`src/rtl/mul_pkg.sv`:
```
// -----------------------------------------------------------------------------
// mul_pkg
// Shared definitions for the iterative 8x8 multiplier controller:
//   - controller state encoding (IDLE / MUL / DONE)
//   - operand, product and nibble widths, number of nibble steps
//   - step -> partial-product shift lookup
// -----------------------------------------------------------------------------
package mul_pkg;

    localparam int unsigned STEPS = 4;
    localparam int unsigned OPW   = 8;
    localparam int unsigned PW    = 16;
    localparam int unsigned NIBW  = 4;

    typedef enum logic [1:0] {
        IDLE = 2'd0,
        MUL  = 2'd1,
        DONE = 2'd2
    } state_t;

    // Step order: lo*lo, hi*lo, lo*hi, hi*hi.
    function automatic logic [3:0] step_shift(input logic [1:0] step);
        logic [3:0] shift;
        case (step)
            2'd0:    shift = 4'd0;
            2'd1:    shift = 4'd4;
            2'd2:    shift = 4'd4;
            default: shift = 4'd8;
        endcase
        return shift;
    endfunction

endpackage

```
`src/rtl/array4.sv`:
```
// -----------------------------------------------------------------------------
// array4
// Combinational 4x4 unsigned array multiplier. Each multiplier bit gates a
// copy of the multiplicand; the gated rows are shifted and summed.
// Ports:
//   a  in  4  multiplicand
//   b  in  4  multiplier
//   p  out 8  product a*b
// -----------------------------------------------------------------------------
module array4 (
    input  logic [3:0] a,
    input  logic [3:0] b,
    output logic [7:0] p
);

    always_comb begin
        p = '0;
        for (int unsigned i = 0; i < 4; i++) begin
            p = p + ({4'b0000, (a & {4{b[i]}})} << i);
        end
    end

endmodule

```
`src/rtl/mul8_iter_ctrl.sv`:
```
// -----------------------------------------------------------------------------
// mul8_iter_ctrl
// Sequential 8x8 unsigned multiplier. One 4x4 array multiplier is reused over
// four nibble-product steps; shifted partial products are accumulated into a
// 16-bit result. Valid/ready handshakes on operand and result sides.
// Parameters:
//   ZERO_SKIP  when nonzero, a zero operand skips the nibble steps and the
//              result 0 is presented one cycle after accept
// Ports:
//   clk        in   1   rising-edge clock
//   reset      in   1   synchronous active-high reset
//   in_valid   in   1   operands a/b valid
//   in_ready   out  1   operands can be accepted (IDLE only)
//   a          in   8   multiplicand
//   b          in   8   multiplier
//   out_valid  out  1   result p valid (DONE)
//   out_ready  in   1   consumer accepts p
//   p          out  16  product a*b, held until the next result load
//   busy       out  1   high in MUL and DONE
// -----------------------------------------------------------------------------
module mul8_iter_ctrl
    import mul_pkg::*;
#(
    parameter int unsigned ZERO_SKIP = 0
) (
    input  logic          clk,
    input  logic          reset,
    input  logic          in_valid,
    output logic          in_ready,
    input  logic [7:0]    a,
    input  logic [7:0]    b,
    output logic          out_valid,
    input  logic          out_ready,
    output logic [15:0]   p,
    output logic          busy
);

    state_t           state;
    logic [1:0]       step;
    logic [OPW-1:0]   a_r;
    logic [OPW-1:0]   b_r;
    logic [PW-1:0]    acc;
    logic             skip_r;

    logic [NIBW-1:0]  nib_a;
    logic [NIBW-1:0]  nib_b;
    logic [2*NIBW-1:0] pp;
    logic [PW-1:0]    term;
    logic [PW-1:0]    acc_next;
    logic             take_skip;

    // step[0] picks the high nibble of a_r, step[1] the high nibble of b_r.
    always_comb begin
        nib_a = step[0] ? a_r[7:4] : a_r[3:0];
        nib_b = step[1] ? b_r[7:4] : b_r[3:0];
    end

    array4 u_array4 (
        .a (nib_a),
        .b (nib_b),
        .p (pp)
    );

    always_comb begin
        term      = {{(PW-2*NIBW){1'b0}}, pp} << step_shift(step);
        acc_next  = acc + term;
        take_skip = (ZERO_SKIP != 0) && ((a == '0) || (b == '0));
    end

    always_ff @(posedge clk) begin
        if (reset) begin
            state     <= IDLE;
            step      <= '0;
            acc       <= '0;
            p         <= '0;
            a_r       <= '0;
            b_r       <= '0;
            skip_r    <= 1'b0;
            out_valid <= 1'b0;
            busy      <= 1'b0;
            in_ready  <= 1'b1;
        end else begin
            case (state)
                IDLE: begin
                    if (in_valid) begin
                        a_r      <= a;
                        b_r      <= b;
                        acc      <= '0;
                        step     <= '0;
                        skip_r   <= take_skip;
                        state    <= MUL;
                        in_ready <= 1'b0;
                        busy     <= 1'b1;
                    end
                end
                MUL: begin
                    // A skipped operation spends exactly one cycle here so its
                    // zero result is presented one edge after accept.
                    if (skip_r) begin
                        p         <= '0;
                        acc       <= '0;
                        step      <= '0;
                        skip_r    <= 1'b0;
                        state     <= DONE;
                        out_valid <= 1'b1;
                    end else begin
                        acc  <= acc_next;
                        step <= step + 2'd1;
                        if (step == 2'(STEPS - 1)) begin
                            p         <= acc_next;
                            state     <= DONE;
                            out_valid <= 1'b1;
                        end
                    end
                end
                DONE: begin
                    if (out_ready) begin
                        state     <= IDLE;
                        out_valid <= 1'b0;
                        busy      <= 1'b0;
                        in_ready  <= 1'b1;
                    end
                end
                default: begin
                    state     <= IDLE;
                    step      <= '0;
                    out_valid <= 1'b0;
                    busy      <= 1'b0;
                    in_ready  <= 1'b1;
                end
            endcase
        end
    end

endmodule

```
`config.mk`:
```
export PLATFORM = ihp-sg13g2
export DESIGN_NAME = mul8_iter_ctrl
export DESIGN_NICKNAME = d
export VERILOG_FILES = /design/src/rtl/mul_pkg.sv /design/src/rtl/array4.sv /design/src/rtl/mul8_iter_ctrl.sv
export SDC_FILE = /design/constraint.sdc
export NUM_CORES = 1
export LEC_CHECK = 0
export ABC_AREA = 1
export CAP_MARGIN = 20
export CORE_MARGIN = 20
export CORE_UTILIZATION = 30
export CTS_BUF_LIST = sg13g2_buf_4 sg13g2_buf_8
export DETAILED_ROUTE_END_ITERATION = 8
export DONT_BUFFER_PORTS = 1
export GPL_TIMING_DRIVEN = 0
export PLACE_DENSITY = 0.47
export RECOVER_POWER = 25
export SLEW_MARGIN = 10
export SYNTH_ARGS = -nofsm -noshare
export SYNTH_HDL_FRONTEND = slang
export SYNTH_HIERARCHICAL = 1
export SYNTH_SLANG_ARGS = --single-unit
export TNS_END_PERCENT = 50
```
`constraint.sdc`:
```
create_clock -name clk -period 3.24 [get_ports clk]
set_input_delay 0.324 -clock clk [delete_from_list [all_inputs] [get_ports clk]]
set_output_delay 0.324 -clock clk [all_outputs]
set_load 0.1 [all_outputs]
```
After elaboration in Yosys (flattened, before gate mapping) --
Cells that the tools add are included.
Cells by class: add/sub/neg operators 5, equality and inequality tests 8, shift operators 1, mux-type cells 26, bitwise operators 7, reductions and logical operators 12
Operators by type and width (number):
- 16-bit 2-to-1 mux | 4
- 16-bit one-hot mux with 2 select lines | 1
- 16-bit adder | 1
- 4-bit bitwise AND | 4
- 8-bit by 4-bit left shift with 16-bit output | 1
- 2-bit 2-to-1 mux | 6
- 2-bit one-hot mux with 3 select lines | 2
- 1-bit one-hot mux with 3 select lines | 3
- 3-bit AND reduction | 3
- 8-bit by 6-bit adder with 8-bit output | 1
- 8-bit by 7-bit adder with 8-bit output | 1
- 4-bit 2-to-1 mux | 2
- 4-bit one-hot mux with 2 select lines | 1
- 2-bit AND reduction | 4
- 4-bit by 5-bit adder with 6-bit output | 1
- 2-bit == test, second input constant | 3
- 1-bit 2-to-1 mux | 6
- 2-bit by 1-bit == test with 1-bit output, second input constant | 2
- 2-bit zero test | 2
- 2-bit != test, second input constant | 2
- 2-bit nonzero test | 2
- 3-bit != test, second input constant | 1
- 1-bit inverter | 3
- 2-bit by 1-bit adder with 2-bit output, second input constant | 1
- 2 further kinds | 2
Storage, ports and cells: register bits after elaboration 56, input bits 20, output and inout port bits 19

Depth between registers and ports, before layout --
Gate-level depths: netlist (run 1).
depth in word-level cells 9, depth in mapped cells 36, gate-level depth less buffers 35

Cells and area by module --
Netlist (run 1), hierarchy kept.
By module, submodules not included:
- mul8_iter_ctrl | times used 1, cells each 397, area each 5588.0 um^2, seq. area each 2694.4 um^2
- array4 | times used 1, cells each 84, area each 796.5 um^2, seq. area each 0.0 um^2

Worst setup path before layout (run 1) --
Ideal clock, no wire load.
path kind register -> register, from register step[0], to register acc[15], setup time 126 ps, arrival time 2493 ps, required time 3114 ps, slack 621 ps, stages on the path, launching flop included 29, path buffers 1, cell sequence dfrbpq_1 > buf_1 > o21ai_1 > nand2_2 > xnor2_1 > xnor2_1 > xor2_1 > xnor2_1 > xor2_1 > a22oi_1 > xnor2_1 > nand3_1 > nand2_2 > nand2_2 > nand3_1 > nand3_1 > nand2_2 > nand2_2 > nand2_2 > nand2_2 > nand2_2 > nand2_2 > nand2_2 > nand2_2 > nand2_2 > nand2_1 > nand2_1 > nand3_1 > a21oi_1
On the way: longest elaborated chain between the ends 9
RTL lines:
- from (decl) | line mul8_iter_ctrl.sv:39 | logic [1:0] step;
- from (signal assigned) | line mul8_iter_ctrl.sv:108 | step <= step + 2'd1;
- 4-bit 2-to-1 mux (*) | line mul8_iter_ctrl.sv:54 | nib_a = step[0] ? a_r[7:4] : a_r[3:0];
- via nib_a[3] | line mul8_iter_ctrl.sv:45 | logic [NIBW-1:0] nib_a;
- 4-bit bitwise AND | line array4.sv:19 | p = p + ({4'b0000, (a & {4{b[i]}})} << i);
- 4-bit by 5-bit adder with 6-bit output (*) | line array4.sv:19
- 8-bit by 6-bit adder with 8-bit output (*) | line array4.sv:19
- 8-bit by 7-bit adder with 8-bit output (*) | line array4.sv:19
- via pp[4] | line mul8_iter_ctrl.sv:47 | logic [2*NIBW-1:0] pp;
- 8-bit by 4-bit left shift with 16-bit output (*) | line mul8_iter_ctrl.sv:65 | term = {{(PW-2*NIBW){1'b0}}, pp} << step_shift(step);
- 16-bit adder (*) | line mul8_iter_ctrl.sv:66 | acc_next = acc + term;
- 16-bit 2-to-1 mux (*) | line mul8_iter_ctrl.sv:99 | if (skip_r) begin
- 16-bit one-hot mux with 2 select lines (*) | line mul8_iter_ctrl.sv:83 | case (state)
- to (signal assigned) | line mul8_iter_ctrl.sv:107 | acc <= acc_next;
- to (decl) | line mul8_iter_ctrl.sv:42 | logic [PW-1:0] acc;
Mark *: on every way through the listed nets, which the timed path passes. The rest lies on a longest branch. A chain may end at the register's enable or synchronous reset.

Worst setup path in the final report (run 1) --
from register step[0], to register p[14]
On the way: longest elaborated chain between the ends 9
RTL lines:
- 4-bit 2-to-1 mux (*) | line mul8_iter_ctrl.sv:54
- via nib_a[0] | line mul8_iter_ctrl.sv:45
- 4-bit bitwise AND | line array4.sv:19
- 4-bit by 5-bit adder with 6-bit output | line array4.sv:19
- 8-bit by 6-bit adder with 8-bit output | line array4.sv:19
- 8-bit by 7-bit adder with 8-bit output (*) | line array4.sv:19
- via pp[4] | line mul8_iter_ctrl.sv:47
- 8-bit by 4-bit left shift with 16-bit output (*) | line mul8_iter_ctrl.sv:65
- 16-bit adder (*) | line mul8_iter_ctrl.sv:66
- 16-bit 2-to-1 mux (*) | line mul8_iter_ctrl.sv:109 | if (step == 2'(STEPS - 1)) begin
- 16-bit 2-to-1 mux (*) | line mul8_iter_ctrl.sv:99
- to (signal assigned) | line mul8_iter_ctrl.sv:110 | p <= acc_next;
- to (decl) | line mul8_iter_ctrl.sv:34 | output logic [15:0] p,
Mark *: on every way through the listed nets, which the timed path passes. The rest lies on a longest branch. The select of a mux whose other input is x is not followed.

==> flow_summary_export.csv, run 1 <==
group,metric,value,unit
die,start_util,31.4,%
worst_setup_path,cpPeakStageDelay,0.21,ns
sta,setup_slack,0.313,ns
worst_setup_path,cp_max_fo,8,
sta,worst_pin_slew,0.448,ns
drt,antenna_left,0,
global_routing,grt_use_total,5.39,%
synthesis,synthTopCellsByArea,"dfrbpq_1, nand2_1, a21oi_1",
global_routing,grt_overflow_total,0,
sta,period_minus_slack,2.93,ns
placed_design,dpl.hpwl,10900,um
synthesis,yosysUniqueCellTypes,26,
cts,cts_tree,"built",
worst_setup_path,start_kind,"register",
worst_setup_path,worstSetupPathType,"register to register",
cts,clockBufferDepth,2,
synthesis,yosys_register_bits,55,
synthesis,synth_common_cells,"nand2_1, inv_1, a21oi_1, dfrbpq_1, o21ai_1",
synthesis,synth_largest_area_cell,"dfrbpq_1",
synthesis,yosys_warnings,4,
global_routing,first_global_vias,3255,
run_status,status,"complete, no violations",
drt,wl_per_cell,23.1,um
worst_setup_path,endpoint_kind,"register",
drt,metal2_length,7150,um
drt,drt_iter0_markers,91,
synthesis,yosys.area.top_type_share,42.2,%
die,fp.dieW,186,um
synthesis,ys_seq_area_share,42.2,%
placed_design,post-place-ws,-0.107,ns
power,irDropWorstVdd,0.00220,V
die,well_tap_count,0,
global_routing,grt_start_max_net_pins,9,
die,num_rows,37,
synthesis,synth.most_common_cell,"nand2_1",
cts,cts_hold_buf,0,
die,fp.dieH,186,um
global_routing,antenna_found_initial,0,
cells_and_area,postLayoutCoreUtil,35.9,%
cells_and_area,diodes,0,
sta,rsz0062_at_grt,"no",
drt,wl,13400,um
sta,fin_crit_sh,90.3,%
worst_setup_path,r2r_cells,29,
cts,clk_pin_slew,0.03,ns
sta,fin_tns_setup,0,ns
power,p_total,1500,uW
cts,clock_latency,0.18,ns
worst_setup_path,crit_slowest_cell,"dfrbpq_2",
cells_and_area,area_growth,14.3,%
power,p_leak,0.829,uW
worst_hold_path,hold_depth,1,
drt,drt-vias-per-instance,5.38,
cts,cts_sinks,55,
global_routing,grt_first_pass_wirelength,20600,um
sta,slew_viol_final,0,
drt,vias,3107,
drt,wl_metal3,6030,um
worst_setup_path,cp.arrival,2.98,ns
sta,max_slew_margin,82.1,%
die,coreArea,20300,um^2
synthesis,syn_inst,481,
sta,fmax,0.342,GHz
placed_design,gp_congestion,0.482,
worst_hold_path,hold_path_class,"input port to register",
die,dieArea,34600,um^2
drt,drc_errors,0,
synthesis,synth_area,6380,um^2
placed_design,port_buffers,0,
drt,wl_metal4,170,um
die,io_pins,39,
sta,finalHoldViolCount,0,
synthesis,synthFlopType,"dfrbpq_1",
sta,setup_viol,0,
power,power_density,205,nW/um^2
cts,numCtsBuffers,9,
cells_and_area,drive_gt1_share,11.2,%
cts,cts_root_buf,"buf_8",
sta,fin_skew,0.00394,ns
synthesis,avgSynthCellArea,13.3,um^2
cts,cts_max_level,3,
drt,firstDrtPassIters,5,
cells_and_area,fin_nets,599,
worst_setup_path,required,3.29,ns
run,max_cap_viol_count,0,
worst_setup_path,critPathMostFrequentCell,"nand2_2",
sta,drv_fanout,0,
-- metrics by stage --
step | cell area [um^2] | cells | hold slack [ns]
6_report | 7300 | 578 | 0.194
3_3_place_gp | 6780 | 535 | 0.284
2_1_floorplan | 6780 | 535 | 0.271
3_5_place_dp | 6910 | 554 | 0.287
4_1_cts | 7170 | 568 | 0.183
5_1_grt | 7300 | 578 | 0.176
-- final cells by class --
cell class | instances | area [um^2]
Timing Repair Buffer | 34 | 279
Fill cell | 1393 | 13000
Buffer | 17 | 156
Tie cell | 55 | 399
Clock inverter | 1 | 5.44
Multi-Input combinational cell | 341 | 3180
Inverter | 66 | 368
Clock buffer | 9 | 212
Sequential cell | 55 | 2700
-- cell families (layout without fill, tap and decap cells) --
| family | Yosys count | count (layout) | synth area share (%) |
|---|---|---|---|
| buf+inv | 84 | 127 | 8.27 |
| simple gates | 192 | 192 | 25.1 |
| other cells | 1 | 55 | 0.114 |
| flops | 55 | 55 | 42.2 |
| compound gates | 120 | 120 | 17.7 |
| xor+xnor | 29 | 29 | 6.59 |
-- critical path, delay by kind of cell (launching register included) --
kind / cells / cell delay, ns
compound gates: 4 / 0.35
simple gates: 20 / 1.52
xor+xnor: 3 / 0.47
flops: 1 / 0.21
buf+inv: 2 / 0.25
-- where the power goes --
part / internal, uW / switching (uW)
combinational: 53.1 / 104
sequential: 947 / 16.7
clock: 206 / 169
-- state kept, by name, summed over array words and instances, names as in the netlist --
| register | cells |
|---|---|
| p | 16 |
| state | 2 |
| in_ready | 1 |
| out_valid | 1 |
| a_r | 8 |
| b_r | 8 |
| busy | 1 |
| acc | 16 |
| step | 2 |
-- placed cells by master, fill, tap and decap left out, drive strengths merged, types with 3 or more instances in the layout --
master  netlist  routed
nand3        22      22
a21oi        62      62
a22oi         9       9
nand2b       11      11
buf          18      60
tiehi         1      55
inv          66      67
nor3          3       3
nor2         33      33
o21ai        48      48
xnor2        18      18
nand2       112     112
dfrbpq       55      55
xor2         11      11
nor2b         8       8
-- routing by layer --
metal	part of all wire (%)	global-route usage [%]	up-vias
Metal2	54	13.1	1353
Metal3	45	8.96	36
Metal4	1.3	0	0
Metal5	0	0	-
Metal1	-	-	1718
-- repair_timing --
item                                    4_1_cts  5_1_grt
cloned                                        0        0
endpoints found under the setup margin        8       12
pin swaps                                     3       13
setup buffers                                 4       11
resized for setup                             1       14
-- final timing paths --
path | endpoint | startpoint | slack (ns)
max | p[14]$_SDFFE_PP0P_ | step[0]$_SDFFE_PP0P_ | 0.31
min | step[1]$_SDFFE_PP0P_ | reset | 0.19
max reg2reg | p[14]$_SDFFE_PP0P_ | step[0]$_SDFFE_PP0P_ | 0.31
min reg2reg | a_r[3]$_SDFFE_PP0P_ | a_r[3]$_SDFFE_PP0P_ | 0.29
No activity file was read; power rests on OpenSTA's default activity.
==> inputs of run 2 (changes only) <==
--- a/config.mk
+++ b/config.mk
@@ -8,12 +8,12 @@
 export ABC_AREA = 1
 export CAP_MARGIN = 20
 export CORE_MARGIN = 20
-export CORE_UTILIZATION = 30
+export CORE_UTILIZATION = 55
 export CTS_BUF_LIST = sg13g2_buf_4 sg13g2_buf_8
 export DETAILED_ROUTE_END_ITERATION = 8
 export DONT_BUFFER_PORTS = 1
 export GPL_TIMING_DRIVEN = 0
-export PLACE_DENSITY = 0.47
+export PLACE_DENSITY = 0.76
 export RECOVER_POWER = 25
 export SLEW_MARGIN = 10
 export SYNTH_ARGS = -nofsm -noshare
==> flow_summary_export.csv, run 2 (same netlist as run 1, synthesis figures left out) <==
group,metric,value,unit
power,p_leak,0.255,uW
sta,setup_viol,0,
cells_and_area,fin_nets,601,
sta,worst_pin_slew,0.455,ns
placed_design,dpl.hpwl,10000,um
placed_design,placed_area,6910,um^2
power,power_density,188,nW/um^2
cts,cts_tree,"built",
die,start_util,58.2,%
cells_and_area,area_growth,13.4,%
power,irDropWorstVdd,0.00180,V
cells_and_area,final_common_cell,"nand2_1",
sta,finalHoldViolCount,0,
cells_and_area,diodes,0,
global_routing,grt_start_max_net_pins,9,
drt,drc_errors,0,
global_routing,grt_overflow_total,0,
sta,max_slew_margin,81.9,%
run,max_cap_viol_count,0,
die,fp.dieW,148,um
cts,cts_max_level,3,
cts,clk_pin_slew,0.05,ns
cts,numCtsBuffers,9,
sta,period_minus_slack,3.00,ns
worst_setup_path,worstSetupPathType,"register to register",
drt,antenna_left,0,
cts,clockBufferDepth,2,
global_routing,grt_use_total,7.85,%
cells_and_area,mostFrequentLayoutCells,"nand2_1, inv_1, a21oi_1, tiehi, dfrbpq_1",
worst_setup_path,cp.arrival,3.11,ns
die,num_rows,27,
drt,wl_per_cell,21.5,um
cts,cts_sinks,55,
worst_hold_path,hold_path_class,"input port to register",
cells_and_area,final_cell_area,7240,um^2
die,io_pins,39,
die,fp.dieH,148,um
run_status,status,"complete, no violations",
drt,drt_iter0_markers,189,
sta,fin_skew,0.00842,ns
drt,wl,12500,um
worst_setup_path,cp_max_fo,8,
global_routing,grt_first_pass_wirelength,19400,um
worst_setup_path,critPathMostFrequentCell,"nand2_2",
sta,slew_viol_final,0,
drt,vias,3293,
cells_and_area,top_regs,"acc (16), p (16)",
drt,firstDrtPassIters,4,
power,p_total,1360,uW
placed_design,dp_cells,554,
sta,fin_crit_sh,92.7,%
worst_setup_path,start_kind,"register",
worst_setup_path,cpPeakStageDelay,0.22,ns
worst_setup_path,endpoint_kind,"register",
cts,cts_hold_buf,0,
cts,cts_root_buf,"buf_4",
sta,fmax,0.333,GHz
die,coreArea,11000,um^2
placed_design,port_buffers,0,
worst_setup_path,crit_slowest_cell,"o21ai_1",
global_routing,first_global_vias,3220,
sta,drv_fanout,0,
die,dieArea,21800,um^2
global_routing,antenna_found_initial,0,
cells_and_area,finalNonFillerCells,580,
worst_setup_path,rrSetupSlack,0.24,ns
die,well_tap_count,0,
worst_setup_path,required,3.35,ns
drt,drt-vias-per-instance,5.68,
cells_and_area,drive_gt1_share,11.7,%
placed_design,gp_congestion,0.503,
cts,clock_latency,0.23,ns
-- run 2: changes by cell type in the layout (fill, tap and decap cells not counted), sizes merged --
cell  before  now
buf       60   62
-- run 2: path summary, 6_finish.rpt --
check	from	endpoint	cells after the start
setup / recovery	step[1]$_SDFFE_PP0P_	acc[15]$_SDFFE_PP0P_	31
hold / removal	reset	step[1]$_SDFFE_PP0P_	1
setup reg to reg	step[1]$_SDFFE_PP0P_	acc[15]$_SDFFE_PP0P_	31
hold reg to reg	a_r[2]$_SDFFE_PP0P_	a_r[2]$_SDFFE_PP0P_	2
-- run 2: timing repair --
item / in CTS / in global routing
setup buffers: 3 / 14
resized for setup: 0 / 19
pin swaps: 2 / 13
setup endpoints to repair: 5 / 13
-- run 2: final cells by class --
type	count	area (um^2)
fill	618	3740
multi-input combinational	341	3190
sequential	55	2700
tie	55	399
inverter	66	374
timing repair buffer	36	281
buffer	17	156
clock buffer	9	131
clock inverter	1	5.44
-- run 2: metal layers --
metal | vias to the layer above | track usage (%) | routed length, um
Metal5 | - | 0 | 48
Metal4 | 4 | 0 | 444
Metal3 | 68 | 12.4 | 5300
Metal2 | 1488 | 19.9 | 6650
Metal1 | 1733 | - | -
-- run 2: power breakdown --
part	switching (uW)	total [uW]	internal (uW)
registers	16.6	959	943
logic	104	158	53.6
clock network	138	241	103
-- run 2: per-stage QoR --
| stage | utilization (%) | TNS (ns) | hold slack [ns] | worst slack [ns] |
|---|---|---|---|---|
| floorplan | - | 0 | 0.271 | 0.621 |
| global placement | 61.8 | 0 | 0.285 | 0.132 |
| detailed placement | 63.0 | -0.0168 | 0.286 | -0.0168 |
| CTS | 64.5 | 0 | 0.126 | 0.0516 |
| global route | 66.0 | -0.120 | 0.114 | -0.0516 |
| finish | 66.0 | 0 | 0.144 | 0.236 |
-- run 2: worst max-delay path, delay by kind of cell (launching register included) --
kind	cells	cell delay, ns
simple gates	22	1.49
flops	1	0.20
buf+inv	2	0.15
compound gates	4	0.55
xor+xnor	3	0.49
